This design was run with modified .lib files in place of the original ASAP7 PDK's. Gate delays, capacitances and power were changed (see the excerpt below), so these are not the results of the original ASAP7. The PDK's .lef, .gds and wire RC files are unchanged.

===== config.mk =====
export PLATFORM = asap7
export DESIGN_NAME = arbiter_in_rr
export DESIGN_NICKNAME = d
export VERILOG_FILES = /design/src/rtl/arbiter_pkg.sv /design/src/rtl/arbiter_in_rr_chk.sv /design/src/rtl/rr_pick.sv /design/src/rtl/arbiter_in_rr.sv
export SDC_FILE = /design/constraint.sdc
export NUM_CORES = 1
export LEC_CHECK = 0
export BUFFER_PORTS_ARGS = -buffer_cell BUFx2_ASAP7_75t_R
export CAP_MARGIN = 20
export CORE_AREA = 0.5 0.5 7.1 7.3
export CORNER = TC
export DETAILED_ROUTE_END_ITERATION = 10
export DIE_AREA = 0 0 7.6 7.8
export PLACE_DENSITY = 0.87
export SYNTH_ARGS = -nofsm -noshare
export SYNTH_HDL_FRONTEND = slang
export SYNTH_SLANG_ARGS = --single-unit
export TC_NLDM_LIB_FILES = /design/modified/asap7sc7p5t_AO_RVT_TT_nldm_211120.lib /design/modified/asap7sc7p5t_INVBUF_RVT_TT_nldm_220122.lib /design/modified/asap7sc7p5t_OA_RVT_TT_nldm_211120.lib /design/modified/asap7sc7p5t_SIMPLE_RVT_TT_nldm_211120.lib /design/modified/asap7sc7p5t_SEQ_RVT_TT_nldm_220123.lib

===== constraint.sdc =====
# times in ps, capacitances in fF
create_clock -name clk -period 680 [get_ports clk]
set_input_delay 68 -clock clk [delete_from_list [all_inputs] [get_ports clk]]
set_output_delay 68 -clock clk [all_outputs]
set_load 0.5 [all_outputs]

===== src/rtl/arbiter_pkg.sv =====
// -----------------------------------------------------------------------------
// arbiter_pkg
// Shared definitions for the input-side router arbiter:
//   - PORT_N..PORT_L : requester bit positions for the 5-port router
//   - arb_mode_e     : priority search policy (sticky / rotating)
//   - onehot_to_idx  : binary index of a one-hot vector (up to 32 bits)
// -----------------------------------------------------------------------------
package arbiter_pkg;

    localparam int PORT_N = 0;
    localparam int PORT_E = 1;
    localparam int PORT_W = 2;
    localparam int PORT_S = 3;
    localparam int PORT_L = 4;

    typedef enum logic {
        ARB_STICKY = 1'b0,
        ARB_ROTATE = 1'b1
    } arb_mode_e;

    // OR of the indices of all set bits; exact for one-hot or all-zero input.
    function automatic logic [4:0] onehot_to_idx(input logic [31:0] oh);
        logic [4:0] idx;
        idx = 5'd0;
        for (int i = 0; i < 32; i++) begin
            if (oh[i]) begin
                idx = idx | 5'(i);
            end else begin
                idx = idx;
            end
        end
        return idx;
    endfunction

endpackage : arbiter_pkg


===== src/rtl/arbiter_in_rr_chk.sv =====
// -----------------------------------------------------------------------------
// arbiter_in_rr_chk
// Property checker bound inside arbiter_in_rr. Observes the grant outputs:
//   - grant is one-hot or zero
//   - a granted bit always has its request set
//   - grant_valid / grant_idx are consistent with grant
// -----------------------------------------------------------------------------
module arbiter_in_rr_chk
    import arbiter_pkg::*;
#(
    parameter int NUM_REQ = 5,
    parameter int IDX_W   = 3
) (
    input logic               clk,
    input logic               reset,
    input logic [NUM_REQ-1:0] req_i,
    input logic [NUM_REQ-1:0] grant_i,
    input logic               grant_valid_i,
    input logic [IDX_W-1:0]   grant_idx_i
);

    a_grant_onehot0 : assert property (@(posedge clk) disable iff (!reset)
        $onehot0(grant_i));

    a_grant_has_req : assert property (@(posedge clk) disable iff (!reset)
        (grant_i & ~req_i) == '0);

    a_valid_matches : assert property (@(posedge clk) disable iff (!reset)
        grant_valid_i == (|grant_i));

    a_idx_matches : assert property (@(posedge clk) disable iff (!reset)
        onehot_to_idx(32'(grant_i)) == 5'(grant_idx_i));

endmodule : arbiter_in_rr_chk


===== src/rtl/rr_pick.sv =====
// -----------------------------------------------------------------------------
// rr_pick
// Combinational cyclic first-set finder. Starting at start_i and searching
// upward with wrap-around, returns the first set bit of req_i.
//   req_i   [NUM_REQ]  request vector
//   start_i [IDX_W]    first index to examine (must be < NUM_REQ)
//   grant_o [NUM_REQ]  one-hot winner, 0 when no request
//   idx_o   [IDX_W]    binary index of the winner, 0 when no request
//   valid_o            any request present
// -----------------------------------------------------------------------------
module rr_pick
    import arbiter_pkg::*;
#(
    parameter int NUM_REQ = 5,
    parameter int IDX_W   = 3
) (
    input  logic [NUM_REQ-1:0] req_i,
    input  logic [IDX_W-1:0]   start_i,
    output logic [NUM_REQ-1:0] grant_o,
    output logic [IDX_W-1:0]   idx_o,
    output logic               valid_o
);

    localparam logic [IDX_W:0] SUM_N = (IDX_W+1)'(NUM_REQ);

    logic [NUM_REQ-1:0] rot_s;
    logic               found_s;
    logic [IDX_W-1:0]   off_s;
    logic [IDX_W:0]     sum_s;
    logic [IDX_W-1:0]   idx_s;

    // Rotate req so start_i lands at bit 0 (double-width shift), find the
    // lowest set bit, then map the offset back to an absolute index.
    always_comb begin
        rot_s   = NUM_REQ'({req_i, req_i} >> start_i);
        found_s = 1'b0;
        off_s   = '0;
        for (int i = 0; i < NUM_REQ; i++) begin
            if (!found_s && rot_s[i]) begin
                found_s = 1'b1;
                off_s   = IDX_W'(i);
            end else begin
                found_s = found_s;
            end
        end
        sum_s = {1'b0, start_i} + {1'b0, off_s};
        if (sum_s >= SUM_N) begin
            idx_s = IDX_W'(sum_s - SUM_N);
        end else begin
            idx_s = IDX_W'(sum_s);
        end
    end

    assign valid_o = found_s;
    assign idx_o   = found_s ? idx_s : '0;
    assign grant_o = found_s ? (NUM_REQ'(1'b1) << idx_s) : '0;

endmodule : rr_pick


===== src/rtl/arbiter_in_rr.sv =====
// -----------------------------------------------------------------------------
// arbiter_in_rr
// Input-side arbiter for one router input port. Picks one LBDR request per
// cycle (combinational, one-hot) with sticky or rotating priority, optional
// packet locking from head to tail flit and an optional sticky-mode
// starvation limit.
//   clk          rising-edge clock
//   reset        asynchronous active-low reset; also forces outputs to 0
//   req          [NUM_REQ] requests, bit i = requester i (N,E,W,S,L)
//   tail         [NUM_REQ] bit i = requester i's current flit is a tail
//   grant        [NUM_REQ] one-hot grant
//   grant_valid  |grant
//   grant_idx    [IDX_W] binary index of the grant, 0 when no grant
// -----------------------------------------------------------------------------
module arbiter_in_rr
    import arbiter_pkg::*;
#(
    parameter  int NUM_REQ  = 5,
    parameter  int MODE     = 0,
    parameter  int LOCK_EN  = 1,
    parameter  int HOLD_MAX = 0,
    localparam int IDX_W    = (NUM_REQ > 1) ? $clog2(NUM_REQ) : 1
) (
    input  logic               clk,
    input  logic               reset,
    input  logic [NUM_REQ-1:0] req,
    input  logic [NUM_REQ-1:0] tail,
    output logic [NUM_REQ-1:0] grant,
    output logic               grant_valid,
    output logic [IDX_W-1:0]   grant_idx
);

    localparam int HC_W = (HOLD_MAX > 0 && $clog2(HOLD_MAX + 1) > 1)
                          ? $clog2(HOLD_MAX + 1) : 1;
    localparam logic [HC_W-1:0]  HOLD_SAT = '1;
    localparam logic [HC_W-1:0]  HOLD_LIM = HC_W'(HOLD_MAX - 1);
    localparam logic [IDX_W-1:0] LAST_IDX = IDX_W'(NUM_REQ - 1);
    localparam arb_mode_e        MODE_E   = (MODE == 1) ? ARB_ROTATE : ARB_STICKY;

    logic [IDX_W-1:0]   last_q,     last_d;
    logic               has_last_q, has_last_d;
    logic               locked_q,   locked_d;
    logic [IDX_W-1:0]   lock_idx_q, lock_idx_d;
    logic [HC_W-1:0]    hold_cnt_q, hold_cnt_d;

    logic [IDX_W-1:0]   last_inc_s;
    logic [NUM_REQ-1:0] last_oh_s;
    logic [NUM_REQ-1:0] lock_oh_s;
    logic               starve_s;
    logic [IDX_W-1:0]   start_s;
    logic [NUM_REQ-1:0] pick_grant_s;
    logic [IDX_W-1:0]   pick_idx_s;
    logic               pick_valid_s;
    logic [NUM_REQ-1:0] grant_raw_s;
    logic [IDX_W-1:0]   gidx_s;

    assign last_inc_s = (last_q == LAST_IDX) ? '0 : last_q + IDX_W'(1);
    assign last_oh_s  = NUM_REQ'(1'b1) << last_q;
    assign lock_oh_s  = NUM_REQ'(1'b1) << lock_idx_q;

    // Sticky holder has used its allowance and someone else is waiting:
    // skip past it for this one cycle.
    assign starve_s = (MODE_E == ARB_STICKY) && (HOLD_MAX > 0) &&
                      (hold_cnt_q == HOLD_LIM) && (|(req & ~last_oh_s));

    // Search start for the unlocked case.
    always_comb begin
        if (!has_last_q) begin
            start_s = '0;
        end else if ((MODE_E == ARB_ROTATE) || starve_s) begin
            start_s = last_inc_s;
        end else begin
            start_s = last_q;
        end
    end

    rr_pick #(
        .NUM_REQ (NUM_REQ),
        .IDX_W   (IDX_W)
    ) u_pick (
        .req_i   (req),
        .start_i (start_s),
        .grant_o (pick_grant_s),
        .idx_o   (pick_idx_s),
        .valid_o (pick_valid_s)
    );

    // A locked packet owns the port; a stalled owner yields no grant at all.
    always_comb begin
        if (locked_q) begin
            grant_raw_s = req & lock_oh_s;
            gidx_s      = lock_idx_q;
        end else begin
            grant_raw_s = pick_valid_s ? pick_grant_s : '0;
            gidx_s      = pick_idx_s;
        end
    end

    assign grant       = reset ? grant_raw_s : '0;
    assign grant_valid = |grant;
    assign grant_idx   = grant_valid ? gidx_s : '0;

    // Next-state for priority pointer, hold counter and packet lock.
    always_comb begin
        last_d     = last_q;
        has_last_d = has_last_q;
        hold_cnt_d = hold_cnt_q;
        locked_d   = locked_q;
        lock_idx_d = lock_idx_q;

        if (grant_valid) begin
            last_d     = gidx_s;
            has_last_d = 1'b1;
            if (has_last_q && (gidx_s == last_q)) begin
                hold_cnt_d = (hold_cnt_q == HOLD_SAT) ? hold_cnt_q
                                                      : hold_cnt_q + HC_W'(1);
            end else begin
                hold_cnt_d = '0;
            end
        end else begin
            hold_cnt_d = hold_cnt_q;
        end

        if (locked_q) begin
            if (grant_valid && tail[lock_idx_q]) begin
                locked_d = 1'b0;
            end else begin
                locked_d = 1'b1;
            end
        end else if ((LOCK_EN != 0) && grant_valid && !tail[gidx_s]) begin
            locked_d   = 1'b1;
            lock_idx_d = gidx_s;
        end else begin
            locked_d = 1'b0;
        end
    end

    // State registers.
    always_ff @(posedge clk or negedge reset) begin
        if (!reset) begin
            last_q     <= '0;
            has_last_q <= 1'b0;
            locked_q   <= 1'b0;
            lock_idx_q <= '0;
            hold_cnt_q <= '0;
        end else begin
            last_q     <= last_d;
            has_last_q <= has_last_d;
            locked_q   <= locked_d;
            lock_idx_q <= lock_idx_d;
            hold_cnt_q <= hold_cnt_d;
        end
    end

    arbiter_in_rr_chk #(
        .NUM_REQ (NUM_REQ),
        .IDX_W   (IDX_W)
    ) u_chk (
        .clk           (clk),
        .reset         (reset),
        .req_i         (req),
        .grant_i       (grant),
        .grant_valid_i (grant_valid),
        .grant_idx_i   (grant_idx)
    );

endmodule : arbiter_in_rr

===== asap7_excerpts/config.mk =====
# Excerpt of asap7/config.mk
# The design's config.mk overrides what is set with ?=.
export DONT_USE_CELLS          = *x1p*_ASAP7* *xp*_ASAP7*
export DONT_USE_CELLS          += SDF* ICG*
export IO_PLACER_H             ?= M4
export IO_PLACER_V             ?= M5
export PLACE_DENSITY ?= 0.60
export MIN_ROUTING_LAYER       ?= M2
export MIN_CLK_ROUTING_LAYER   ?= M4
export MAX_ROUTING_LAYER       ?= M7

===== asap7_excerpts/tech.lef =====
# Excerpt of asap7/lef/asap7_tech_1x_201209.lef
LAYER M2
  TYPE ROUTING ;
  DIRECTION HORIZONTAL ;
  WIDTH 0.018 ;
  PITCH 0.045 0.036 ;
END M2
LAYER M3
  TYPE ROUTING ;
  DIRECTION VERTICAL ;
  PITCH 0.036 ;
  WIDTH 0.018 ;
END M3
LAYER M4
  TYPE ROUTING ;
  DIRECTION HORIZONTAL ;
  PITCH 0.048 ;
  WIDTH 0.024 ;
END M4
LAYER M5
  TYPE ROUTING ;
  DIRECTION VERTICAL ;
  PITCH 0.048 ;
  WIDTH 0.024 ;
END M5
LAYER M6
  TYPE ROUTING ;
  DIRECTION HORIZONTAL ;
  PITCH 0.064 ;
  WIDTH 0.032 ;
END M6
LAYER M7
  TYPE ROUTING ;
  DIRECTION VERTICAL ;
  PITCH 0.064 ;
  WIDTH 0.032 ;
  TYPE ROUTING ;
  DIRECTION VERTICAL ;
END M7
# Excerpt of asap7/lef/asap7sc7p5t_28_R_1x_220121a.lef
SITE asap7sc7p5t
  CLASS CORE ;
  SIZE 0.054 BY 0.270 ;
END asap7sc7p5t

===== asap7_excerpts/setRC.tcl =====
# Excerpt of asap7/setRC.tcl
# Resistance in kohm and capacitance in fF, per um of wire. Final timing uses extracted values instead.
set_layer_rc -layer M2 -resistance 4.62311E-02 -capacitance 1.84542E-01
set_layer_rc -layer M3 -resistance 3.63251E-02 -capacitance 1.53955E-01
set_layer_rc -layer M4 -resistance 2.03083E-02 -capacitance 1.89434E-01
set_layer_rc -layer M5 -resistance 1.93005E-02 -capacitance 1.71593E-01
set_layer_rc -layer M6 -resistance 1.18619E-02 -capacitance 1.76146E-01
set_layer_rc -layer M7 -resistance 1.25311E-02 -capacitance 1.47030E-01
set_wire_rc -signal -resistance 3.23151E-02 -capacitance 1.73323E-01
set_wire_rc -clock -resistance 5.13971E-02 -capacitance 1.44549E-01

===== asap7_excerpts/modified/cells.lib =====
/* modified .lib (not the original values) */
/* An excerpt, not the whole library; the values are the modified ones that the flow read. Cells:
   for some kinds of gate, the type with the most total area after synthesis of the first run. Some
   cells of the worst setup path after layout of the first run are included. Some of that path's
   arcs have their delay table, with only the index points near the path's slews and loads. Where
   several tables fit an arc's edges, the slowest sets its delay; tables that set no delay on this
   path are left out. The other tables are samples, cut to their first index points. Units and
   nominal conditions, the same in each file, are given once. Everything else is left out. */
/* /design/modified/asap7sc7p5t_AO_RVT_TT_nldm_211120.lib (modified) */
library (asap7sc7p5t_AO_RVT_TT_nldm_211120) {
  delay_model : table_lookup;
  capacitive_load_unit (1,ff);
  leakage_power_unit : "1pW";
  time_unit : "1ps";
  voltage_unit : "1V";
  nom_voltage : 0.7;
  lu_table_template (delay_template_7x7_x1) {
    variable_1 : input_net_transition;
    variable_2 : total_output_net_capacitance;
  }
  cell (AO211x2_ASAP7_75t_R) {
    area : 0.23328;
    pin (Y) {
      direction : output;
      function : "(A1 * A2) + (B) + (C)";
      max_capacitance : 92.16;
      timing () {
        related_pin : "C";
        timing_sense : positive_unate;
        timing_type : combinational;
        when : "(A1 * !A2 * !B)";
        cell_fall (delay_template_7x7_x1) {
          index_1 ("10, 20, 40");
          index_2 ("1.44, 2.88");
          values ( \
            "18.4054, 21.0727", \
            "20.6679, 23.329", \
            "24.6461, 27.3536" \
          );
        }
      }
    }
    pin (A1) {
      direction : input;
      capacitance : 0.83228;
      rise_capacitance : 0.818547;
      fall_capacitance : 0.83228;
    }
    pin (A2) {
      direction : input;
      capacitance : 0.784199;
      rise_capacitance : 0.77721;
      fall_capacitance : 0.784199;
    }
    pin (B) {
      direction : input;
      capacitance : 0.754523;
      rise_capacitance : 0.741921;
      fall_capacitance : 0.754523;
    }
    pin (C) {
      direction : input;
      capacitance : 0.791079;
      rise_capacitance : 0.791079;
      fall_capacitance : 0.789402;
    }
  }
  cell (AO21x1_ASAP7_75t_R) {
    area : 0.08748;
    leakage_power () {
      value : 71.5865;
    }
    pin (Y) {
      direction : output;
      function : "(A1 * A2) + (B)";
      max_capacitance : 46.08;
    }
    pin (A1) {
      direction : input;
      capacitance : 0.511543;
      rise_capacitance : 0.511543;
      fall_capacitance : 0.503681;
    }
    pin (A2) {
      direction : input;
      capacitance : 0.524418;
      rise_capacitance : 0.524418;
      fall_capacitance : 0.524041;
    }
    pin (B) {
      direction : input;
      capacitance : 0.525078;
      rise_capacitance : 0.519349;
      fall_capacitance : 0.525078;
    }
  }
}
/* /design/modified/asap7sc7p5t_INVBUF_RVT_TT_nldm_220122.lib (modified) */
library (asap7sc7p5t_INVBUF_RVT_TT_nldm_211120) {
  lu_table_template (delay_template_7x7_x1) {
    variable_1 : input_net_transition;
    variable_2 : total_output_net_capacitance;
  }
  power_lut_template (power_template_7x7_x1) {
    variable_1 : input_transition_time;
    variable_2 : total_output_net_capacitance;
  }
  cell (BUFx2_ASAP7_75t_R) {
    area : 0.0729;
    leakage_power () {
      value : 66.8487;
    }
    pin (Y) {
      direction : output;
      function : "A";
      max_capacitance : 92.16;
      internal_power () {
        related_pin : "A";
        rise_power (power_template_7x7_x1) {
          index_1 ("5, 10, 20");
          index_2 ("1.44, 2.88, 5.76");
          values ( \
            "0.278069, 0.291366, 0.303374", \
            "0.272237, 0.28443, 0.298029", \
            "0.260098, 0.267882, 0.276613" \
          );
        }
      }
    }
    pin (A) {
      direction : input;
      capacitance : 0.406052;
      rise_capacitance : 0.406052;
      fall_capacitance : 0.406015;
    }
  }
  cell (BUFx6f_ASAP7_75t_R) {
    area : 0.1458;
    pin (Y) {
      direction : output;
      function : "A";
      max_capacitance : 184.32;
      timing () {
        related_pin : "A";
        timing_sense : positive_unate;
        timing_type : combinational;
        cell_fall (delay_template_7x7_x1) {
          index_1 ("5, 10, 20, 40");
          index_2 ("2.88, 5.76, 11.52, 23.04");
          values ( \
            "17.5999, 20.0958, 24.2692, 31.7186", \
            "19.6312, 22.1292, 26.311, 33.7719", \
            "23.599, 26.0616, 30.2438, 37.6869", \
            "30.2738, 32.8586, 37.1861, 44.6903" \
          );
        }
      }
    }
    pin (A) {
      direction : input;
      capacitance : 0.914181;
      rise_capacitance : 0.913284;
      fall_capacitance : 0.914181;
    }
  }
  cell (INVx1_ASAP7_75t_R) {
    area : 0.04374;
    leakage_power () {
      value : 22.5099;
    }
    pin (Y) {
      direction : output;
      function : "!A";
      max_capacitance : 46.08;
    }
    pin (A) {
      direction : input;
      capacitance : 0.483544;
      rise_capacitance : 0.483544;
      fall_capacitance : 0.483325;
    }
  }
  cell (INVx3_ASAP7_75t_R) {
    area : 0.0729;
    pin (Y) {
      direction : output;
      function : "!A";
      max_capacitance : 92.16;
      timing () {
        related_pin : "A";
        timing_sense : negative_unate;
        timing_type : combinational;
        cell_fall (delay_template_7x7_x1) {
          index_1 ("10, 20, 40");
          index_2 ("1.44, 2.88, 5.76");
          values ( \
            "6.36631, 8.26217, 11.3688", \
            "8.30221, 10.8779, 14.8206", \
            "10.7926, 14.3769, 19.7902" \
          );
        }
      }
    }
    pin (A) {
      direction : input;
      capacitance : 1.37815;
      rise_capacitance : 1.37728;
      fall_capacitance : 1.37815;
    }
  }
}
/* /design/modified/asap7sc7p5t_OA_RVT_TT_nldm_211120.lib (modified) */
library (asap7sc7p5t_OA_RVT_TT_nldm_211120) {
  lu_table_template (delay_template_7x7_x1) {
    variable_1 : input_net_transition;
    variable_2 : total_output_net_capacitance;
  }
  power_lut_template (power_template_7x7_x1) {
    variable_1 : input_transition_time;
    variable_2 : total_output_net_capacitance;
  }
  cell (OA211x2_ASAP7_75t_R) {
    area : 0.11664;
    leakage_power () {
      value : 63.3784;
    }
    pin (Y) {
      direction : output;
      function : "(A1 * B * C) + (A2 * B * C)";
      max_capacitance : 92.16;
      internal_power () {
        related_pin : "C";
        when : "(!A1 * A2 * B)";
        rise_power (power_template_7x7_x1) {
          index_1 ("5, 10, 20");
          index_2 ("1.44, 2.88");
          values ( \
            "0.332061, 0.342968", \
            "0.328583, 0.339736", \
            "0.326106, 0.336403" \
          );
        }
      }
    }
    pin (A1) {
      direction : input;
      capacitance : 0.346545;
      rise_capacitance : 0.343017;
      fall_capacitance : 0.346545;
    }
    pin (A2) {
      direction : input;
      capacitance : 0.367005;
      rise_capacitance : 0.366822;
      fall_capacitance : 0.367005;
    }
    pin (B) {
      direction : input;
      capacitance : 0.279607;
      rise_capacitance : 0.279607;
      fall_capacitance : 0.27516;
    }
    pin (C) {
      direction : input;
      capacitance : 0.287162;
      rise_capacitance : 0.287162;
      fall_capacitance : 0.281058;
    }
  }
  cell (OA31x2_ASAP7_75t_R) {
    area : 0.2187;
    pin (Y) {
      direction : output;
      function : "(A1 * B1) + (A2 * B1) + (A3 * B1)";
      max_capacitance : 92.16;
      timing () {
        related_pin : "B1";
        timing_sense : positive_unate;
        timing_type : combinational;
        when : "(A1 * !A2 * !A3)";
        cell_fall (delay_template_7x7_x1) {
          index_1 ("5, 10");
          index_2 ("1.44, 2.88");
          values ( \
            "24.9273, 28.8211", \
            "26.4593, 30.3504" \
          );
        }
      }
    }
    pin (A1) {
      direction : input;
      capacitance : 0.626047;
      rise_capacitance : 0.61455;
      fall_capacitance : 0.626047;
    }
    pin (A2) {
      direction : input;
      capacitance : 0.629285;
      rise_capacitance : 0.61894;
      fall_capacitance : 0.629285;
    }
    pin (A3) {
      direction : input;
      capacitance : 0.755184;
      rise_capacitance : 0.755184;
      fall_capacitance : 0.754141;
    }
    pin (B1) {
      direction : input;
      capacitance : 0.356278;
      rise_capacitance : 0.356278;
      fall_capacitance : 0.350775;
    }
  }
}
/* /design/modified/asap7sc7p5t_SIMPLE_RVT_TT_nldm_211120.lib (modified) */
library (asap7sc7p5t_SIMPLE_RVT_TT_nldm_211120) {
  lu_table_template (delay_template_7x7_x1) {
    variable_1 : input_net_transition;
    variable_2 : total_output_net_capacitance;
  }
  cell (AND2x2_ASAP7_75t_R) {
    area : 0.08748;
    leakage_power () {
      value : 107.846;
    }
    pin (Y) {
      direction : output;
      function : "(A * B)";
      max_capacitance : 92.16;
    }
    pin (A) {
      direction : input;
      capacitance : 0.483326;
      rise_capacitance : 0.483326;
      fall_capacitance : 0.470103;
    }
    pin (B) {
      direction : input;
      capacitance : 0.526322;
      rise_capacitance : 0.526025;
      fall_capacitance : 0.526322;
    }
  }
  cell (AND5x1_ASAP7_75t_R) {
    area : 0.11664;
    pin (Y) {
      direction : output;
      function : "(A * B * C * D * E)";
      max_capacitance : 368.64;
      timing () {
        related_pin : "D";
        timing_sense : positive_unate;
        timing_type : combinational;
        cell_rise (delay_template_7x7_x1) {
          index_1 ("20, 40");
          index_2 ("5.76, 11.52");
          values ( \
            "54.8471, 75.328", \
            "57.5244, 78.0027" \
          );
        }
      }
    }
    pin (A) {
      direction : input;
      capacitance : 0.515454;
      rise_capacitance : 0.513543;
      fall_capacitance : 0.515454;
    }
    pin (B) {
      direction : input;
      capacitance : 0.467662;
      rise_capacitance : 0.467662;
      fall_capacitance : 0.45698;
    }
    pin (C) {
      direction : input;
      capacitance : 0.466734;
      rise_capacitance : 0.466734;
      fall_capacitance : 0.454886;
    }
    pin (D) {
      direction : input;
      capacitance : 0.468173;
      rise_capacitance : 0.468173;
      fall_capacitance : 0.455267;
    }
    pin (E) {
      direction : input;
      capacitance : 0.505024;
      rise_capacitance : 0.505024;
      fall_capacitance : 0.491115;
    }
  }
  cell (FAx1_ASAP7_75t_R) {
    area : 0.20412;
    leakage_power () {
      value : 89.1194;
    }
    pin (CON) {
      direction : output;
      function : "(!A * !B) + (!A * !CI) + (!B * !CI)";
      max_capacitance : 46.08;
    }
    pin (SN) {
      direction : output;
      function : "(A * B * !CI) + (A * !B * CI) + (!A * B * CI) + (!A * !B * !CI)";
      max_capacitance : 46.08;
      timing () {
        related_pin : "CON";
        timing_sense : negative_unate;
        timing_type : combinational_fall;
        when : "(A * B * !CI)";
        cell_fall (delay_template_7x7_x1) {
          index_1 ("40, 80, 160");
          index_2 ("0.72, 1.44");
          values ( \
            "18.8352, 23.8698", \
            "24.5359, 31.4647", \
            "31.7342, 41.1586" \
          );
        }
      }
    }
    pin (A) {
      direction : input;
      capacitance : 1.57119;
      rise_capacitance : 1.56803;
      fall_capacitance : 1.57119;
    }
    pin (B) {
      direction : input;
      capacitance : 1.71717;
      rise_capacitance : 1.71644;
      fall_capacitance : 1.71717;
    }
    pin (CI) {
      direction : input;
      capacitance : 1.28524;
      rise_capacitance : 1.28338;
      fall_capacitance : 1.28524;
    }
  }
  cell (NAND2x1_ASAP7_75t_R) {
    area : 0.08748;
    leakage_power () {
      value : 31.9324;
    }
    pin (Y) {
      direction : output;
      function : "(!A) + (!B)";
      max_capacitance : 46.08;
      timing () {
        related_pin : "A";
        timing_sense : negative_unate;
        timing_type : combinational;
        cell_rise (delay_template_7x7_x1) {
          index_1 ("20, 40");
          index_2 ("0.72, 1.44");
          values ( \
            "14.9632, 17.8168", \
            "20.2649, 24.0543" \
          );
        }
      }
    }
    pin (A) {
      direction : input;
      capacitance : 1.03969;
      rise_capacitance : 1.03969;
      fall_capacitance : 1.00167;
    }
    pin (B) {
      direction : input;
      capacitance : 1.03985;
      rise_capacitance : 1.03829;
      fall_capacitance : 1.03985;
    }
  }
  cell (NOR2x1_ASAP7_75t_R) {
    area : 0.08748;
    leakage_power () {
      value : 38.5695;
    }
    pin (Y) {
      direction : output;
      function : "(!A * !B)";
      max_capacitance : 46.08;
      timing () {
        related_pin : "A";
        timing_sense : negative_unate;
        timing_type : combinational;
        cell_rise (delay_template_7x7_x1) {
          index_1 ("5, 10, 20");
          index_2 ("0.72, 1.44, 2.88");
          values ( \
            "7.50189, 9.76969, 14.2373", \
            "8.71725, 11.003, 15.4938", \
            "10.6469, 13.1903, 17.7052" \
          );
        }
      }
    }
    pin (A) {
      direction : input;
      capacitance : 0.971319;
      rise_capacitance : 0.934831;
      fall_capacitance : 0.971319;
    }
    pin (B) {
      direction : input;
      capacitance : 0.986665;
      rise_capacitance : 0.986665;
      fall_capacitance : 0.984269;
    }
  }
  cell (OR2x2_ASAP7_75t_R) {
    area : 0.08748;
    leakage_power () {
      value : 96.119;
    }
    pin (Y) {
      direction : output;
      function : "(A) + (B)";
      max_capacitance : 92.16;
    }
    pin (A) {
      direction : input;
      capacitance : 0.50165;
      rise_capacitance : 0.490503;
      fall_capacitance : 0.50165;
    }
    pin (B) {
      direction : input;
      capacitance : 0.515556;
      rise_capacitance : 0.515556;
      fall_capacitance : 0.514363;
    }
  }
  cell (OR5x1_ASAP7_75t_R) {
    area : 0.11664;
    pin (Y) {
      direction : output;
      function : "(A) + (B) + (C) + (D) + (E)";
      max_capacitance : 46.08;
      timing () {
        related_pin : "C";
        timing_sense : positive_unate;
        timing_type : combinational;
        cell_fall (delay_template_7x7_x1) {
          index_1 ("5, 10");
          index_2 ("1.44, 2.88");
          values ( \
            "49.0024, 56.4689", \
            "50.114, 57.6023" \
          );
        }
      }
    }
    pin (A) {
      direction : input;
      capacitance : 0.511494;
      rise_capacitance : 0.511494;
      fall_capacitance : 0.510144;
    }
    pin (B) {
      direction : input;
      capacitance : 0.46497;
      rise_capacitance : 0.453574;
      fall_capacitance : 0.46497;
    }
    pin (C) {
      direction : input;
      capacitance : 0.463326;
      rise_capacitance : 0.451603;
      fall_capacitance : 0.463326;
    }
    pin (D) {
      direction : input;
      capacitance : 0.46395;
      rise_capacitance : 0.452471;
      fall_capacitance : 0.46395;
    }
    pin (E) {
      direction : input;
      capacitance : 0.500885;
      rise_capacitance : 0.488574;
      fall_capacitance : 0.500885;
    }
  }
  cell (TIEHIx1_ASAP7_75t_R) {
    area : 0.04374;
    leakage_power () {
      value : 0.412112;
    }
    pin (H) {
      direction : output;
      function : "1";
    }
  }
}
/* /design/modified/asap7sc7p5t_SEQ_RVT_TT_nldm_220123.lib (modified) */
library (asap7sc7p5t_SEQ_RVT_TT_nldm_220123) {
  lu_table_template (delay_template_7x7) {
    variable_1 : input_net_transition;
    variable_2 : total_output_net_capacitance;
  }
  power_lut_template (passive_power_template_7x1) {
    variable_1 : input_transition_time;
  }
  cell (DFFASRHQNx1_ASAP7_75t_R) {
    area : 0.37908;
    leakage_power () {
      value : 199.103;
    }
    pin (QN) {
      direction : output;
      function : "IQN";
      max_capacitance : 46.08;
      timing () {
        related_pin : "CLK";
        timing_sense : non_unate;
        timing_type : rising_edge;
        cell_fall (delay_template_7x7) {
          index_1 ("10, 20");
          index_2 ("0.72, 1.44");
          values ( \
            "45.3834, 50.2806", \
            "48.2036, 53.1022" \
          );
        }
      }
    }
    pin (CLK) {
      direction : input;
      capacitance : 0.347174;
      rise_capacitance : 0.347174;
      fall_capacitance : 0.345822;
      internal_power () {
        when : "(!D * !RESETN * !SETN * !QN)";
        rise_power (passive_power_template_7x1) {
          index_1 ("5, 10");
          values ( \
            "0.264344, 0.261467" \
          );
        }
      }
    }
    pin (D) {
      direction : input;
      capacitance : 0.421259;
      rise_capacitance : 0.421259;
      fall_capacitance : 0.419066;
    }
    pin (RESETN) {
      direction : input;
      capacitance : 0.554842;
      rise_capacitance : 0.554842;
      fall_capacitance : 0.552993;
    }
    pin (SETN) {
      direction : input;
      capacitance : 0.809588;
      rise_capacitance : 0.80793;
      fall_capacitance : 0.809588;
    }
    ff (IQN,IQNN) {
      clear : "!SETN";
      clocked_on : "CLK";
      next_state : "!D";
      preset : "!RESETN";
    }
  }
}

(results with the modified .lib)
[Word level (Yosys, flattened, before mapping)]
Index checks and enable logic that the tools add are counted.
Storage, ports and cells
  ROM bits: 0
  RAM bits: 0
  register bits after elaboration: 8
  logic and storage cells: 51
  latch bits: 0
  memories kept: 0
  bits of input ports: 12
Operators by class
  shifts and indexed selects: 3
  divide/modulo/power cells: 0
  bitwise operators: 2
  $mul: 0
  add/sub/neg operators: 2
  reductions and logical operators: 13
  eq/ne operators: 0
  order comparisons: 3
  multiplexer cells: 24
Operators with widths (number)
  $mux W3: 6
  $mux W5: 3
  $mux W1: 11
  $shl A1 B3 Y5 const A: 2
  $shr A10 B3 Y5: 1
  $lt A3 B4 Y1 const B: 2
  $bmux W1 S3: 2
  $logic_and A1 B1 Y1: 6
  $and A5 B5 Y5: 1
  $logic_not A1 Y1: 5
  $reduce_or A5 Y1: 1
  $add A3 B3 Y4: 1
  $ge A4 B3 Y1 const B: 1
  $mux W2: 2
  $sub A3 B3 Y3 const B: 1
  $reduce_and A2 Y1: 1
  $not A1 Y1: 1

[Logic depth before layout (Yosys ltp)]
Gate-level depths: netlist of the first run.
  word-level depth: 26
  gate-level depth with buffers: 23

[Cells and area by module]
From an unflattened synthesis of the first run, not the netlist that was laid out.
Unflattened totals
  cell total of the unflattened synthesis: 216
  area total of the unflattened synthesis: 24.436 µm²
Modules (own cells, without submodules)
  rr_pick: times used 1, area an instance 12.422 µm², cells an instance 114
  arbiter_in_rr: times used 1, area an instance 12.014 µm², cells an instance 102

[Worst setup path before layout of the first run]
OpenSTA, ideal clock, no wires.
  path type: reg-to-reg
  start: reg last_q[0]
  end: reg lock_idx_q[1]
  arrival: 623.8 ps
  clock period less this slack: 643.9 ps
  setup time: 20.1 ps
  stages on the path, launching flop included: 23
  required time: 659.9 ps
  setup slack: 36.1 ps
  path through: DFFASRHQNx1 -> BUFx3 -> NOR2x1 -> AO21x1 -> OA22x2 -> BUFx2 -> NAND2x1 -> BUFx2 -> OA211x2 -> BUFx2 -> FAx1 -> FAx1 -> BUFx2 -> OR2x2 -> NAND2x1 -> OAI21x1 -> OA211x2 -> AO221x1 -> OA31x2 -> OA211x2 -> AO22x1 -> OR3x1 -> OAI21x1
Between the ends
  cells in the longest elaborated chain, start to end: 25
Ends and longest elaborated chain
  start: declaration: RTL line arbiter_in_rr.sv:40  | logic [IDX_W-1:0] last_q, last_d;
  start signal: assignment: RTL line arbiter_in_rr.sv:147  | last_q <= last_d;
  $mux W3 (*): RTL line arbiter_in_rr.sv:68  | if (!has_last_q) begin
  $shr A10 B3 Y5: RTL line rr_pick.sv:35  | rot_s = NUM_REQ'({req_i, req_i} >> start_i);
  $mux W1: RTL line rr_pick.sv:39  | if (!found_s && rot_s[i]) begin
  $logic_not A1 Y1: RTL line rr_pick.sv:39
  $logic_and A1 B1 Y1: RTL line rr_pick.sv:39
  $mux W1: RTL line rr_pick.sv:39
  $logic_not A1 Y1: RTL line rr_pick.sv:39
  $logic_and A1 B1 Y1: RTL line rr_pick.sv:39
  [... 9 more ...]
  $mux W3: RTL line rr_pick.sv:47  | if (sum_s >= SUM_N) begin
  $mux W3 / $shl A1 B3 Y5 (equally long branches): RTL line rr_pick.sv:55, rr_pick.sv:56
  $mux W3 / $mux W5 (equally long branches): RTL line arbiter_in_rr.sv:90, arbiter_in_rr.sv:94
  $bmux W1 S3 / $mux W5 (equally long branches): RTL line arbiter_in_rr.sv:130, arbiter_in_rr.sv:90
  $mux W1 (not written as such) / $mux W5 (equally long branches): RTL line arbiter_in_rr.sv:130, arbiter_in_rr.sv:99
  $logic_not A1 Y1 / $reduce_or A5 Y1 (equally long branches): RTL line arbiter_in_rr.sv:130, arbiter_in_rr.sv:100
  $logic_and A1 B1 Y1: RTL line arbiter_in_rr.sv:130  | end else if ((LOCK_EN != 0) && grant_valid && !tail[gidx_s]) begin
  $reduce_and A2 Y1 (no line)
  end signal: assignment: RTL line arbiter_in_rr.sv:150  | lock_idx_q <= lock_idx_d;
  end: declaration: RTL line arbiter_in_rr.sv:43  | logic [IDX_W-1:0] lock_idx_q, lock_idx_d;
Every way passes the cells marked *; elsewhere a longest branch is shown, timed or not. The select of a mux whose other input is x is not followed.
A chain may end at the register's enable or synchronous reset.

[Worst setup path after layout of the first run]
  start: reg has_last_q
  end: out grant_valid
Between the ends
  cells in the longest elaborated chain, start to end: 23
Ends and longest elaborated chain
  start: declaration: RTL line arbiter_in_rr.sv:41  | logic has_last_q, has_last_d;
  start signal: assignment: RTL line arbiter_in_rr.sv:148  | has_last_q <= has_last_d;
  $mux W3 (*): RTL line arbiter_in_rr.sv:68
  $shr A10 B3 Y5: RTL line rr_pick.sv:35
  $mux W1: RTL line rr_pick.sv:39
  $logic_not A1 Y1: RTL line rr_pick.sv:39
  $logic_and A1 B1 Y1: RTL line rr_pick.sv:39
  $mux W1: RTL line rr_pick.sv:39
  $logic_not A1 Y1: RTL line rr_pick.sv:39
  $logic_and A1 B1 Y1: RTL line rr_pick.sv:39
  [... 7 more ...]
  $add A3 B3 Y4: RTL line rr_pick.sv:46  | sum_s = {1'b0, start_i} + {1'b0, off_s};
  $ge A4 B3 Y1 / $sub A3 B3 Y3 (equally long branches): RTL line rr_pick.sv:47, rr_pick.sv:48
  $mux W3: RTL line rr_pick.sv:47
  $shl A1 B3 Y5: RTL line rr_pick.sv:56  | assign grant_o = found_s ? (NUM_REQ'(1'b1) << idx_s) : '0;
  $mux W5 (*): RTL line arbiter_in_rr.sv:94  | grant_raw_s = pick_valid_s ? pick_grant_s : '0;
  $mux W5 (*): RTL line arbiter_in_rr.sv:90  | if (locked_q) begin
  $mux W5 (*): RTL line arbiter_in_rr.sv:99  | assign grant = reset ? grant_raw_s : '0;
  $reduce_or A5 Y1 (*): RTL line arbiter_in_rr.sv:100  | assign grant_valid = |grant;
  end: declaration: RTL line arbiter_in_rr.sv:29  | output logic grant_valid,
Every way passes the cells marked *; elsewhere a longest branch is shown, timed or not.

[Cells and area after synthesis of the first run, for the excerpt's cell types]
Cells by type
  DFFASRHQNx1: number 8, area of all instances 3.033 µm²
  OA211x2: number 14, area of all instances 1.633 µm²
  BUFx2: number 22, area of all instances 1.604 µm²
  OA31x2: number 7, area of all instances 1.531 µm²
  AND2x2: number 17, area of all instances 1.487 µm²
  AO21x1: number 14, area of all instances 1.225 µm²
  NAND2x1: number 10, area of all instances 0.875 µm²
  AO211x2: number 3, area of all instances 0.700 µm²
  INVx1: number 15, area of all instances 0.656 µm²
  NOR2x1: number 7, area of all instances 0.612 µm²
  OR2x2: number 7, area of all instances 0.612 µm²
  FAx1: number 2, area of all instances 0.408 µm²
  BUFx6f: number 2, area of all instances 0.292 µm²
  AND5x1: number 2, area of all instances 0.233 µm²
  OR5x1: number 2, area of all instances 0.233 µm²
  INVx3: number 1, area of all instances 0.073 µm²
  TIEHIx1: number 1, area of all instances 0.044 µm²
  other types (19): number 86, area of all instances 9.856 µm²
  all cells: number 220, area of all instances 25.107 µm²

[Cell delays on the worst setup path of the routed design of the first run]
Loads are pin plus wire capacitance. Wire resistance can move a delay away from a plain table lookup.
Start of the path
  path type: reg-to-output
  clock arrival at the launching flip-flop: 39.6 ps
Arc by arc
  DFFASRHQNx1: timing arc CLK->QN, edge in and out rise->fall, wire delay to the input 0.0 ps, slew at the input 14.9 ps, fanout 1, load 1.02 fF, cell delay 48.8 ps
  BUFx6f: timing arc A->Y, edge in and out fall->fall, wire delay to the input 0.1 ps, slew at the input 19.8 ps, fanout 13, load 8.72 fF, cell delay 27.4 ps
  OR2x2: timing arc B->Y, edge in and out fall->fall, wire delay to the input 1.5 ps, slew at the input 18.2 ps, fanout 2, load 2.46 fF, cell delay 30.0 ps
  INVx4: timing arc A->Y, edge in and out fall->rise, wire delay to the input 0.2 ps, slew at the input 16.0 ps, fanout 3, load 3.67 fF, cell delay 10.7 ps
  NAND2x1: timing arc B->Y, edge in and out rise->fall, wire delay to the input 0.2 ps, slew at the input 12.6 ps, fanout 4, load 2.31 fF, cell delay 12.9 ps
  OA22x2: timing arc A1->Y, edge in and out fall->fall, wire delay to the input 0.1 ps, slew at the input 22.5 ps, fanout 7, load 5.39 fF, cell delay 35.3 ps
  NAND2x1: timing arc A->Y, edge in and out fall->rise, wire delay to the input 0.7 ps, slew at the input 24.9 ps, fanout 3, load 1.34 fF, cell delay 18.9 ps
  BUFx3: timing arc A->Y, edge in and out rise->rise, wire delay to the input 0.0 ps, slew at the input 20.2 ps, fanout 9, load 6.69 fF, cell delay 31.0 ps
  AND5x1: timing arc D->Y, edge in and out rise->rise, wire delay to the input 0.4 ps, slew at the input 27.4 ps, fanout 1, load 0.50 fF, cell delay 37.1 ps
  INVx1: timing arc A->Y, edge in and out rise->fall, wire delay to the input 0.0 ps, slew at the input 12.9 ps, fanout 1, load 1.62 fF, cell delay 11.5 ps
  FAx1: timing arc A->CON, edge in and out fall->rise, wire delay to the input 0.1 ps, slew at the input 14.1 ps, fanout 5, load 3.37 fF, cell delay 44.4 ps
  FAx1: timing arc CON->SN, edge in and out rise->fall, wire delay to the input 0.0 ps, slew at the input 80.9 ps, fanout 2, load 1.15 fF, cell delay 28.7 ps
  BUFx3: timing arc A->Y, edge in and out fall->fall, wire delay to the input 0.1 ps, slew at the input 40.1 ps, fanout 5, load 3.83 fF, cell delay 35.2 ps
  AND4x1: timing arc B->Y, edge in and out fall->fall, wire delay to the input 0.3 ps, slew at the input 16.1 ps, fanout 1, load 0.45 fF, cell delay 15.4 ps
  OA31x2: timing arc B1->Y, edge in and out fall->fall, wire delay to the input 0.0 ps, slew at the input 7.7 ps, fanout 1, load 0.62 fF, cell delay 23.5 ps
  OA31x2: timing arc B1->Y, edge in and out fall->fall, wire delay to the input 0.1 ps, slew at the input 9.8 ps, fanout 1, load 0.94 fF, cell delay 25.0 ps
  AO211x2: timing arc C->Y, edge in and out fall->fall, wire delay to the input 0.1 ps, slew at the input 10.7 ps, fanout 2, load 1.14 fF, cell delay 18.0 ps
  OR5x1: timing arc C->Y, edge in and out fall->fall, wire delay to the input 0.1 ps, slew at the input 7.4 ps, fanout 2, load 1.95 fF, cell delay 52.1 ps
  AOI21x1: timing arc A2->Y, edge in and out fall->rise, wire delay to the input 0.2 ps, slew at the input 26.6 ps, fanout 2, load 2.03 fF, cell delay 16.1 ps
  INVx3: timing arc A->Y, edge in and out rise->fall, wire delay to the input 0.2 ps, slew at the input 22.5 ps, fanout 2, load 0.87 fF, cell delay 7.5 ps
  BUFx2: timing arc A->Y, edge in and out fall->fall, wire delay to the input 0.1 ps, slew at the input 7.4 ps, fanout 1, load 0.61 fF, cell delay 19.4 ps
End of the path
  arrival: 593.1 ps
  required time: 612.0 ps
  setup slack: 18.9 ps

(results with the modified .lib)
==> metrics.md, run 1 <==
| Metric | Value |
|---|---|
| Status | `finished clean` |
| Cell Pwr Density | `1280 nW/µm²` |
| Area Growth Syn to Fin | `11.1%` |
| CP required | `612 ps` |
| Critical path class | `flop to output pin` |
| Die Area | `59.3 µm²` |
| Slew margin rel. | `0.680` |
| Final Wtd Congestion | `roughly 0.6` |
| Clock latency on the worst-skew pair | `40 ps` |
| Clock Root Buffer | `BUFx2` |
| RSZ-0062 raised after global routing | `false` |
| Maximum number of pins on one net before global-route repair | `17` |
| Max Buffers Root-to-Sink | `2` |
| Wire length per cell | `1.85 µm` |
| Avg Vias per Cell | `7.97` |
| Core ar. | `44.1 µm²` |
| Endpoints failing hold | `0` |
| FF+latch area | `3.03 µm²` |
| DR iter-0 viols | `72` |
| Fraction of layout cells with a size suffix above 1 | `0.442` |
| Top FF cell, synth | `DFFASRHQNx1` |
| H-tree levels | `1` |
| CTS Buf Count | `3` |
| Final min period | `661 ps` |
| M3 Wirelength | `288 µm` |
| Post-synthesis average cell area | `0.114 µm²` |
| Vias in the first global route | `1999` |
| Max Cap Violations | `0` |
| Post-CTS Resized | `0` |
| Arrival time worst endpoint | `593 ps` |
| Post-synth ARST share | `1.00` |
| Setup violations, final | `0` |
| M2 WL | `180 µm` |
| DP HPWL | `420 µm` |
| TritonCTS clock tree | `done` |
| Final total power | `35.8 µW` |
| Actual slew at the worst max-slew pin | `approximately 100 ps` |
| # DRC | `0` |
| Startpoint Class | `flop` |
| Chip Width | `between 7 and 8 µm` |
| PortBufs | `20` |
| Via Count | `2311` |
| Pleak | `roughly 14 nW` |
| Warnings, synthesis | `1` |
| I/O Pins | `21` |
| Die H | `7.80 µm` |
| Initial core utilization | `0.569` |
| VDD IR-drop max | `0.227 mV` |
| Fillers | `roughly 240` |
| Ant. Diodes | `0` |
| #FFs+latches synth | `8` |
| Post-route clock period utilization | `0.972` |
| Clock sink count | `8` |
| Clk slew on worst S/H paths | `15 ps` |
| M4 wire length | `62 µm` |
| FF-to-FF setup slack | `56 ps` |
| Fmax | `about 1500 MHz` |
| Cell area after synthesis | `25.1 µm²` |
| First-pass GRT wire length | `between 800 and 900 µm` |
| Final nets | `256` |
| Hold Path Class | `input port to asynchronous set/reset pin` |
| Synth unique cells | `36` |
| Final Skew | `1.88 ps` |
| Slew Limit Fails | `0` |
| CP Max Fanout | `13` |
| Total Wirelength | `~540 µm` |
| Seq/Total Area, Yosys | `0.121` |
| CTS Hold Bufs | `0` |
| Total GRT Usage | `0.114` |
| Num rows | `25` |
| Grt ovf | `0` |
| Setup TNS | `0 ps` |
| Remaining antenna violation count | `0` |
| Footprint of the multi-input gates | `19.1 µm²` |
| Synthesized instance count | `220` |
| Pre-Repair DR Iteration Count | `4` |
| Layout Utilization | `0.633` |
| Worst setup EP type | `output pin` |
## critical path, stage by stage (launching register included)
cell	delay (ps)
DFFASRHQNx1	49
BUFx6f	27
OR2x2	30
INVx4	11
NAND2x1	13
OA22x2	35
NAND2x1	19
BUFx3	31
AND5x1	37
INVx1	12
FAx1	73
BUFx3	35
AND4x1	15
OA31x2	24
OA31x2	25
AO211x2	18
OR5x1	52
AOI21x1	16
INVx3	8
BUFx2	19
## layout by cell type, fill, tap and decap left out, drive strengths merged
| cell type | n |
|---|---|
| OAI22 | 5 |
| NAND2 | 10 |
| DFFASRHQN | 8 |
| AO22 | 1 |
| AND4 | 14 |
| AND3 | 10 |
| OR3 | 8 |
| INV | 17 |
| AOI22 | 1 |
| FA | 2 |
| TIEHI | 8 |
| BUF | 39 |
| OA31 | 7 |
| AOI21 | 5 |
| OR4 | 1 |
| NOR2 | 7 |
| AO221 | 7 |
| AOI211 | 1 |
| OAI21 | 5 |
| AO211 | 3 |
| AND5 | 2 |
| OA22 | 6 |
| OR2 | 7 |
| NOR3 | 3 |
| AO21 | 14 |
| OR5 | 2 |
| AO32 | 6 |
| AND2 | 17 |
| OA211 | 14 |
| OA21 | 10 |
## path summary, 6_finish.rpt
path / cells past startpoint / start / endpoint
worst max-delay path: 19 / has_last_q$_DFFE_PN0P_ / grant_valid
worst min-delay path: 1 / reset / last_q[2]$_DFFE_PN0P_
worst max register to register: 20 / has_last_q$_DFFE_PN0P_ / lock_idx_q[1]$_DFFE_PN0P_
worst min register to register: 1 / lock_idx_q[2]$_DFFE_PN0P_ / lock_idx_q[2]$_DFFE_PN0P_
max in group asynchronous: 1 / reset / lock_idx_q[2]$_DFFE_PN0P_
min in group clk: 1 / lock_idx_q[2]$_DFFE_PN0P_ / lock_idx_q[2]$_DFFE_PN0P_
## cells in the mapped netlist (8+ instances only)
library cell | count | area share
AO21x1 | 14 | 0.049
OA21x2 | 10 | 0.041
AND2x2 | 17 | 0.059
INVx1 | 15 | 0.026
NAND2x1 | 10 | 0.035
OA211x2 | 14 | 0.065
AND4x1 | 14 | 0.057
BUFx2 | 22 | 0.064
DFFASRHQNx1 | 8 | 0.12
AND3x1 | 10 | 0.035
## flip-flops by register name (all words and copies together), names as in the netlist
name and flops:
has_last_q 1, locked_q 1, lock_idx_q 3, last_q 3
## per-layer routing
layer	vias up	share of wire	track usage
M4	13	0.12	0.0140
M2	1247	0.34	0.260
M7	-	0	0
M3	195	0.54	0.256
M5	0	0.011	0.0168
M6	0	0	0
M1	856	-	-
## cells by family after synthesis
logic type                 after synthesis  synth area share
buffers and inverters                   43             0.116
AOI/OAI and AO/OA                       85             0.440
other                                    1           0.00174
adders and majority gates                2            0.0163
DFF                                      8             0.121
and+or+nand+nor                         81             0.305
## through the flow
step	cell area [µm²]	worst slack [ps]	cells	hold WS, ps
final	27.9	18.9	290	36.0
after global routing	27.9	1.59	290	36.5
after CTS	27.6	7.15	286	36.0
after detailed placement	26.9	27.2	279	59.1
after global placement	26.9	33.3	279	59.0
after floorplan	25.4	36.1	227	50.2
## layout make-up
type	instances	area share
multi-input cells	168	0.685
flip-flops and latches	8	0.109
repair buffers	36	0.104
well taps	50	0.0522
inverters	17	0.0293
tie cells	8	0.0125
clock buffers	3	0.00784
## power breakdown
part	switching [mW]	internal, mW	total, mW
Sequential	0	0.0102	0.0102
Combinational	0.00636	0.00842	0.0148
Clock	0.00371	0.00715	0.0109
Total	0.0101	0.0257	0.0358
## timing repair
| item | in CTS | in global routing |
|---|---|---|
| pin swaps | 1 | 1 |
| setup buffers | 4 | 4 |
| setup endpoints to repair | 1 | 1 |
Note: power is estimated with default switching activity, not from simulation.
==> run 2, diff against run 1 <==
- BUFFER_PORTS_ARGS: -buffer_cell BUFx2_ASAP7_75t_R -> -buffer_cell BUFx4_ASAP7_75t_R
(results with the modified .lib)
==> metrics.md, run 2 (synthesis gave the netlist of run 1 again) <==
| Metric | Value |
|---|---|
| First-pass GRT wire length | `889 µm` |
| Final Skew | `1.89 ps` |
| Setup violations, final | `0` |
| Arrival time worst endpoint | `605 ps` |
| Non-Filler Instances | `297` |
| Max Buffers Root-to-Sink | `2` |
| Maximum number of pins on one net before global-route repair | `17` |
| Top flop regs | `last_q x3, lock_idx_q x3` |
| Final nets | `263` |
| CTS Buf Count | `3` |
| Final total power | `37.2 µW` |
| Via Count | `between 2000 and 2500` |
| Chip Width | `7.60 µm` |
| Initial core utilization | `0.569` |
| Actual slew at the worst max-slew pin | `103 ps` |
| Hold Path Class | `input port to asynchronous set/reset pin` |
| Setup TNS | `0 ps` |
| DP HPWL | `423 µm` |
| PortBufs | `20` |
| Pre-Repair DR Iteration Count | `4` |
| Grt ovf | `0` |
| I/O Pins | `21` |
| Most frequent cells in the layout | `BUFx4 (20), BUFx3 (19), AND2x2 (17)` |
| Critical path class | `flop to output pin` |
| Max Cap Violations | `0` |
| VDD IR-drop max | `0.213 mV` |
| Die Area | `59.3 µm²` |
| Endpoints failing hold | `0` |
| Startpoint Class | `flop` |
| Area Growth Syn to Fin | `16.7%` |
| Worst hold slack | `35.3 ps` |
| H-tree levels | `1` |
| Final min period | `673 ps` |
| Remaining antenna violation count | `0` |
| Vias in the first global route | `1975` |
| DR iter-0 viols | `84` |
| TritonCTS clock tree | `done` |
| Clock Root Buffer | `BUFx2` |
| Clock sink count | `8` |
| Num rows | `25` |
| Slew Limit Fails | `0` |
| CP required | `612 ps` |
| Cell Pwr Density | `1270 nW/µm²` |
| Post-route clock period utilization | `0.990` |
| CP Max Fanout | `6` |
| Wire length per cell | `1.96 µm` |
| Core ar. | `44.1 µm²` |
| Slew margin rel. | `0.677` |
| Worst setup EP type | `output pin` |
| Ant. Diodes | `0` |
| Clock latency on the worst-skew pair | `41 ps` |
| Placed Cells | `between 200 and 300` |
| # DRC | `0` |
| Fmax | `1490 MHz` |
| Die H | `~8 µm` |
| Clk slew on worst S/H paths | `15 ps` |
| Total GRT Usage | `0.117` |
| Status | `finished clean` |
| Total Wirelength | `about 580 µm` |
| Fraction of layout cells with a size suffix above 1 | `0.466` |
| Avg Vias per Cell | `8.05` |
| Final Wtd Congestion | `between 0.5 and 0.6` |
| Pleak | `between 15 and 20 nW` |
| Most common cell after layout, fill and taps aside | `BUFx4` |
## run 2: through the flow
step                 util  setup slack (ps)  area, µm²
finish              0.664              6.83       29.3
floorplan               -              36.1       25.4
global placement    0.622              31.6       27.4
global route        0.664             -9.40       29.3
detailed placement  0.622              28.0       27.4
CTS                 0.632              1.45       27.9
## run 2: power by group
group | internal, mW | total, mW | switching, mW
clock | 0.00715 | 0.0110 | 0.00384
combinational | 0.00964 | 0.0161 | 0.00644
sequential | 0.0102 | 0.0102 | 0
## run 2: repair_timing
item	in CTS	in global routing
endpoints found under the setup margin	1	1
resized for setup	0	6
hold buffers	0	0
gates cloned	0	1
pin swaps	0	8
endpoints found under the hold margin	0	0
setup buffers	2	13
## run 2: final cells by class
cell class	count	area (µm²)
clock buffer	3	0.219
sequential	8	3.03
multi-input combinational	168	19.2
timing repair buffer	43	4.18
tie	8	0.350
inverter	17	0.816
tap	50	1.46
fill	205	14.8
## run 2: worst max-delay path: stages (launching register included)
cell and delay [ps]:
DFFASRHQNx1 56, BUFx6f 27, OR2x2 27, INVx4 11, NAND2x2 10, OA22x2 28, NAND2x1 15, AND2x2 20
OA211x2 26, FAx1 26, FAx1 90, OR2x2 34, AND3x1 16, OA31x2 25, OA31x2 25, AO21x1 18
OR5x1 53, AOI21x1 20, INVx3 8, BUFx4 27
## run 2: path summary, 6_finish.rpt
path | start | endpoint | slack (ps) | depth (start not counted)
min | reset | last_q[0]$_DFFE_PN0P_ | 35 | 1
max reg2reg | has_last_q$_DFFE_PN0P_ | lock_idx_q[1]$_DFFE_PN0P_ | 42 | 21
min reg2reg | lock_idx_q[2]$_DFFE_PN0P_ | lock_idx_q[2]$_DFFE_PN0P_ | 59 | 1
max | has_last_q$_DFFE_PN0P_ | grant_valid | 7 | 19
max in group asynchronous | reset | lock_idx_q[1]$_DFFE_PN0P_ | 632 | 1
min in group clk | lock_idx_q[2]$_DFFE_PN0P_ | lock_idx_q[2]$_DFFE_PN0P_ | 59 | 1
## run 2: routing by layer
metal,routed length (µm),up-vias,part of all wire,global-route usage
M6,0,0,0,0
M2,180,1263,0.31,0.270
M7,0,-,0,0
M5,13,0,0.022,0.0275
M3,312,236,0.54,0.251
M4,76,23,0.13,0.0119
M1,-,870,-,-
==> run 3, diff against run 2 <==
==> constraint.sdc (replaced) <==
# times in ps, capacitances in fF
create_clock -name clk -period 680 [get_ports clk]
set_input_delay 34 -clock clk [delete_from_list [all_inputs] [get_ports clk]]
set_output_delay 34 -clock clk [all_outputs]
set_load 0.5 [all_outputs]
(results with the modified .lib)
==> metrics.md, run 3 (synthesis gave the netlist of run 1 again) <==
| Metric | Value |
|---|---|
| Critical path class | `flop to output pin` |
| Clk slew on worst S/H paths | `15 ps` |
| Slew margin rel. | `0.677` |
| Ant. Diodes | `0` |
| Share of power burned in registers | `0.279` |
| Status | `finished clean` |
| Vias in the first global route | `1926` |
| Startpoint Class | `flop` |
| Routing usage on M2 | `0.259` |
| DP HPWL | `411 µm` |
| Clock latency on the worst-skew pair | `roughly 40 ps` |
| CP required | `646 ps` |
| Core ar. | `44.1 µm²` |
| Num rows | `25` |
| H-tree levels | `1` |
| CP Max Fanout | `13` |
| Setup violations, final | `0` |
| Pre-Repair DR Iteration Count | `4` |
| Global routing usage on M3 | `0.248` |
| Final Wtd Congestion | `approximately 0.58` |
| Die H | `7.80 µm` |
| CTS Buf Count | `3` |
| CP max stage cell | `FAx1` |
| I/O Pins | `21` |
| Final nets | `250` |
| Area Growth Syn to Fin | `11.3%` |
| Most frequent cells in the layout | `BUFx4 (20), AND2x2 (17), INVx1 (15)` |
| Max Buffers Root-to-Sink | `2` |
| Initial core utilization | `0.569` |
| Avg Vias per Cell | `7.85` |
| Final total power | `between 30 and 40 µW` |
| Cell Pwr Density | `1300 nW/µm²` |
| Fmax | `1520 MHz` |
| Psw | `10.1 µW` |
| DP Area | `27.3 µm²` |
| # DRC | `0` |
| VDD IR-drop max | `0.218 mV` |
| Most common cell after layout, fill and taps aside | `BUFx4` |
| PortBufs | `20` |
| Switching share of power | `0.276` |
| Crit-path cells | `BUFx6f, OR2x2, INVx4, NAND2x1, OA22x2, NAND2x1, BUFx3, AND5x1, INVx1, FAx1, BUFx3, AND4x1, OA31x2, OA31x2, AO211x2, OR5x1, AOI21x1, INVx3, BUFx4` |
| Die Area | `59.3 µm²` |
| Wire length per cell | `1.86 µm` |
| Hold Path Class | `input port to asynchronous set/reset pin` |
| Total GRT Usage | `0.114` |
| Grt ovf | `0` |
| CP delay by family, top | `simple AND/OR/NAND/NOR gates` |
| First-pass GRT wire length | `863 µm` |
| Post-CTS Resized | `0` |
| Footprint of the multi-input gates | `19.1 µm²` |
| P_int | `26.3 µW` |
| Top flop regs | `last_q x3, lock_idx_q x3` |
| Delay of the slowest cell on the worst path | `82 ps` |
| Remaining antenna violation count | `0` |
| GR Layer Usage M4 | `0.0154` |
| Chip Width | `7.60 µm` |
| Final Skew | `2.34 ps` |
| RSZ-0062 raised after global routing | `false` |
| Fillers | `210` |
| Setup TNS | `0 ps` |
| Actual slew at the worst max-slew pin | `103 ps` |
| Arrival time worst endpoint | `624 ps` |
| Endpoints failing hold | `0` |
| DR iter-0 viols | `63` |
| Clock Power Share | `0.301` |
| Fraction of layout cells with a size suffix above 1 | `0.427` |
| Slew Limit Fails | `0` |
| Clock Root Buffer | `BUFx2` |
| Gate power share | `0.420` |
| Most used routing layer | `M2` |
| Via Count | `2228` |
| WP buf/inv | `7` |
| FF+latch area | `3.03 µm²` |
| Max Cap Violations | `0` |
| Pleak | `14.5 nW` |
| Post-route cell area | `27.9 µm²` |
| Worst setup EP type | `output pin` |
| Maximum number of pins on one net before global-route repair | `17` |
| Clock sink count | `8` |
| Final min period | `658 ps` |
| Post-route clock period utilization | `0.967` |
| Total Wirelength | `roughly 530 µm` |
| TritonCTS clock tree | `done` |
[run 3: cell count changes in the layout (fill, tap and decap cells not counted), sizes merged]
cell	change
BUF	-13
[run 3: power by group through the flow]
stage               clock network (mW)  registers [mW]  logic [mW]
floorplan                            0          0.0104      0.0110
global placement                     0          0.0104      0.0147
detailed placement                   0          0.0104      0.0147
CTS                             0.0110          0.0102      0.0148
global route                    0.0118          0.0101      0.0157
finish                          0.0110          0.0102      0.0153
[run 3: repair_timing]
action                                 4_1_cts  5_1_grt
setup buffers                                0        3
setup endpoints to repair                    0        1
endpoints found under the hold margin        0        8
hold buffers                                 0        1
[run 3: worst paths after layout]
kind,start,endpoint,slack [ps],cells after the start
setup / recovery,has_last_q$_DFFE_PN0P_,grant_valid,22,19
hold reg to reg,lock_idx_q[2]$_DFFE_PN0P_,lock_idx_q[2]$_DFFE_PN0P_,60,1
min in group clk,tail[4],lock_idx_q[2]$_DFFE_PN0P_,52,5
hold / removal,reset,last_q[2]$_DFFE_PN0P_,18,2
setup reg to reg,has_last_q$_DFFE_PN0P_,lock_idx_q[1]$_DFFE_PN0P_,48,20
max in group asynchronous,reset,lock_idx_q[1]$_DFFE_PN0P_,649,2
[run 3: per-stage QoR]
step / util / worst slack, ps / hold WS, ps / cells
after floorplan: - / 36.1 / 16.2 / 227
after global placement: 0.620 / 43.7 / 45.1 / 277
after detailed placement: 0.620 / 37.1 / 45.0 / 277
after CTS: 0.625 / 0.742 / 0.410 / 280
after global routing: 0.634 / 0.844 / 16.1 / 284
final: 0.634 / 22.4 / 17.6 / 284
[run 3: layer usage]
metal / vias up / share of wire / wire length (µm)
M4: 15 / 0.11 / 60
M6: 0 / 0 / 0
M2: 1195 / 0.35 / 183
M1: 844 / - / -
M7: - / 0 / 0
M3: 174 / 0.52 / 276
M5: 0 / 0.013 / 7
[run 3: cell type report]
cell class | count | area share
Timing Repair Buffer | 30 | 0.106
Multi-Input combinational cell | 168 | 0.684
Inverter | 17 | 0.0292
Sequential cell | 8 | 0.109
Clock buffer | 3 | 0.00782
Tap cell | 50 | 0.0522
Tie cell | 8 | 0.0125
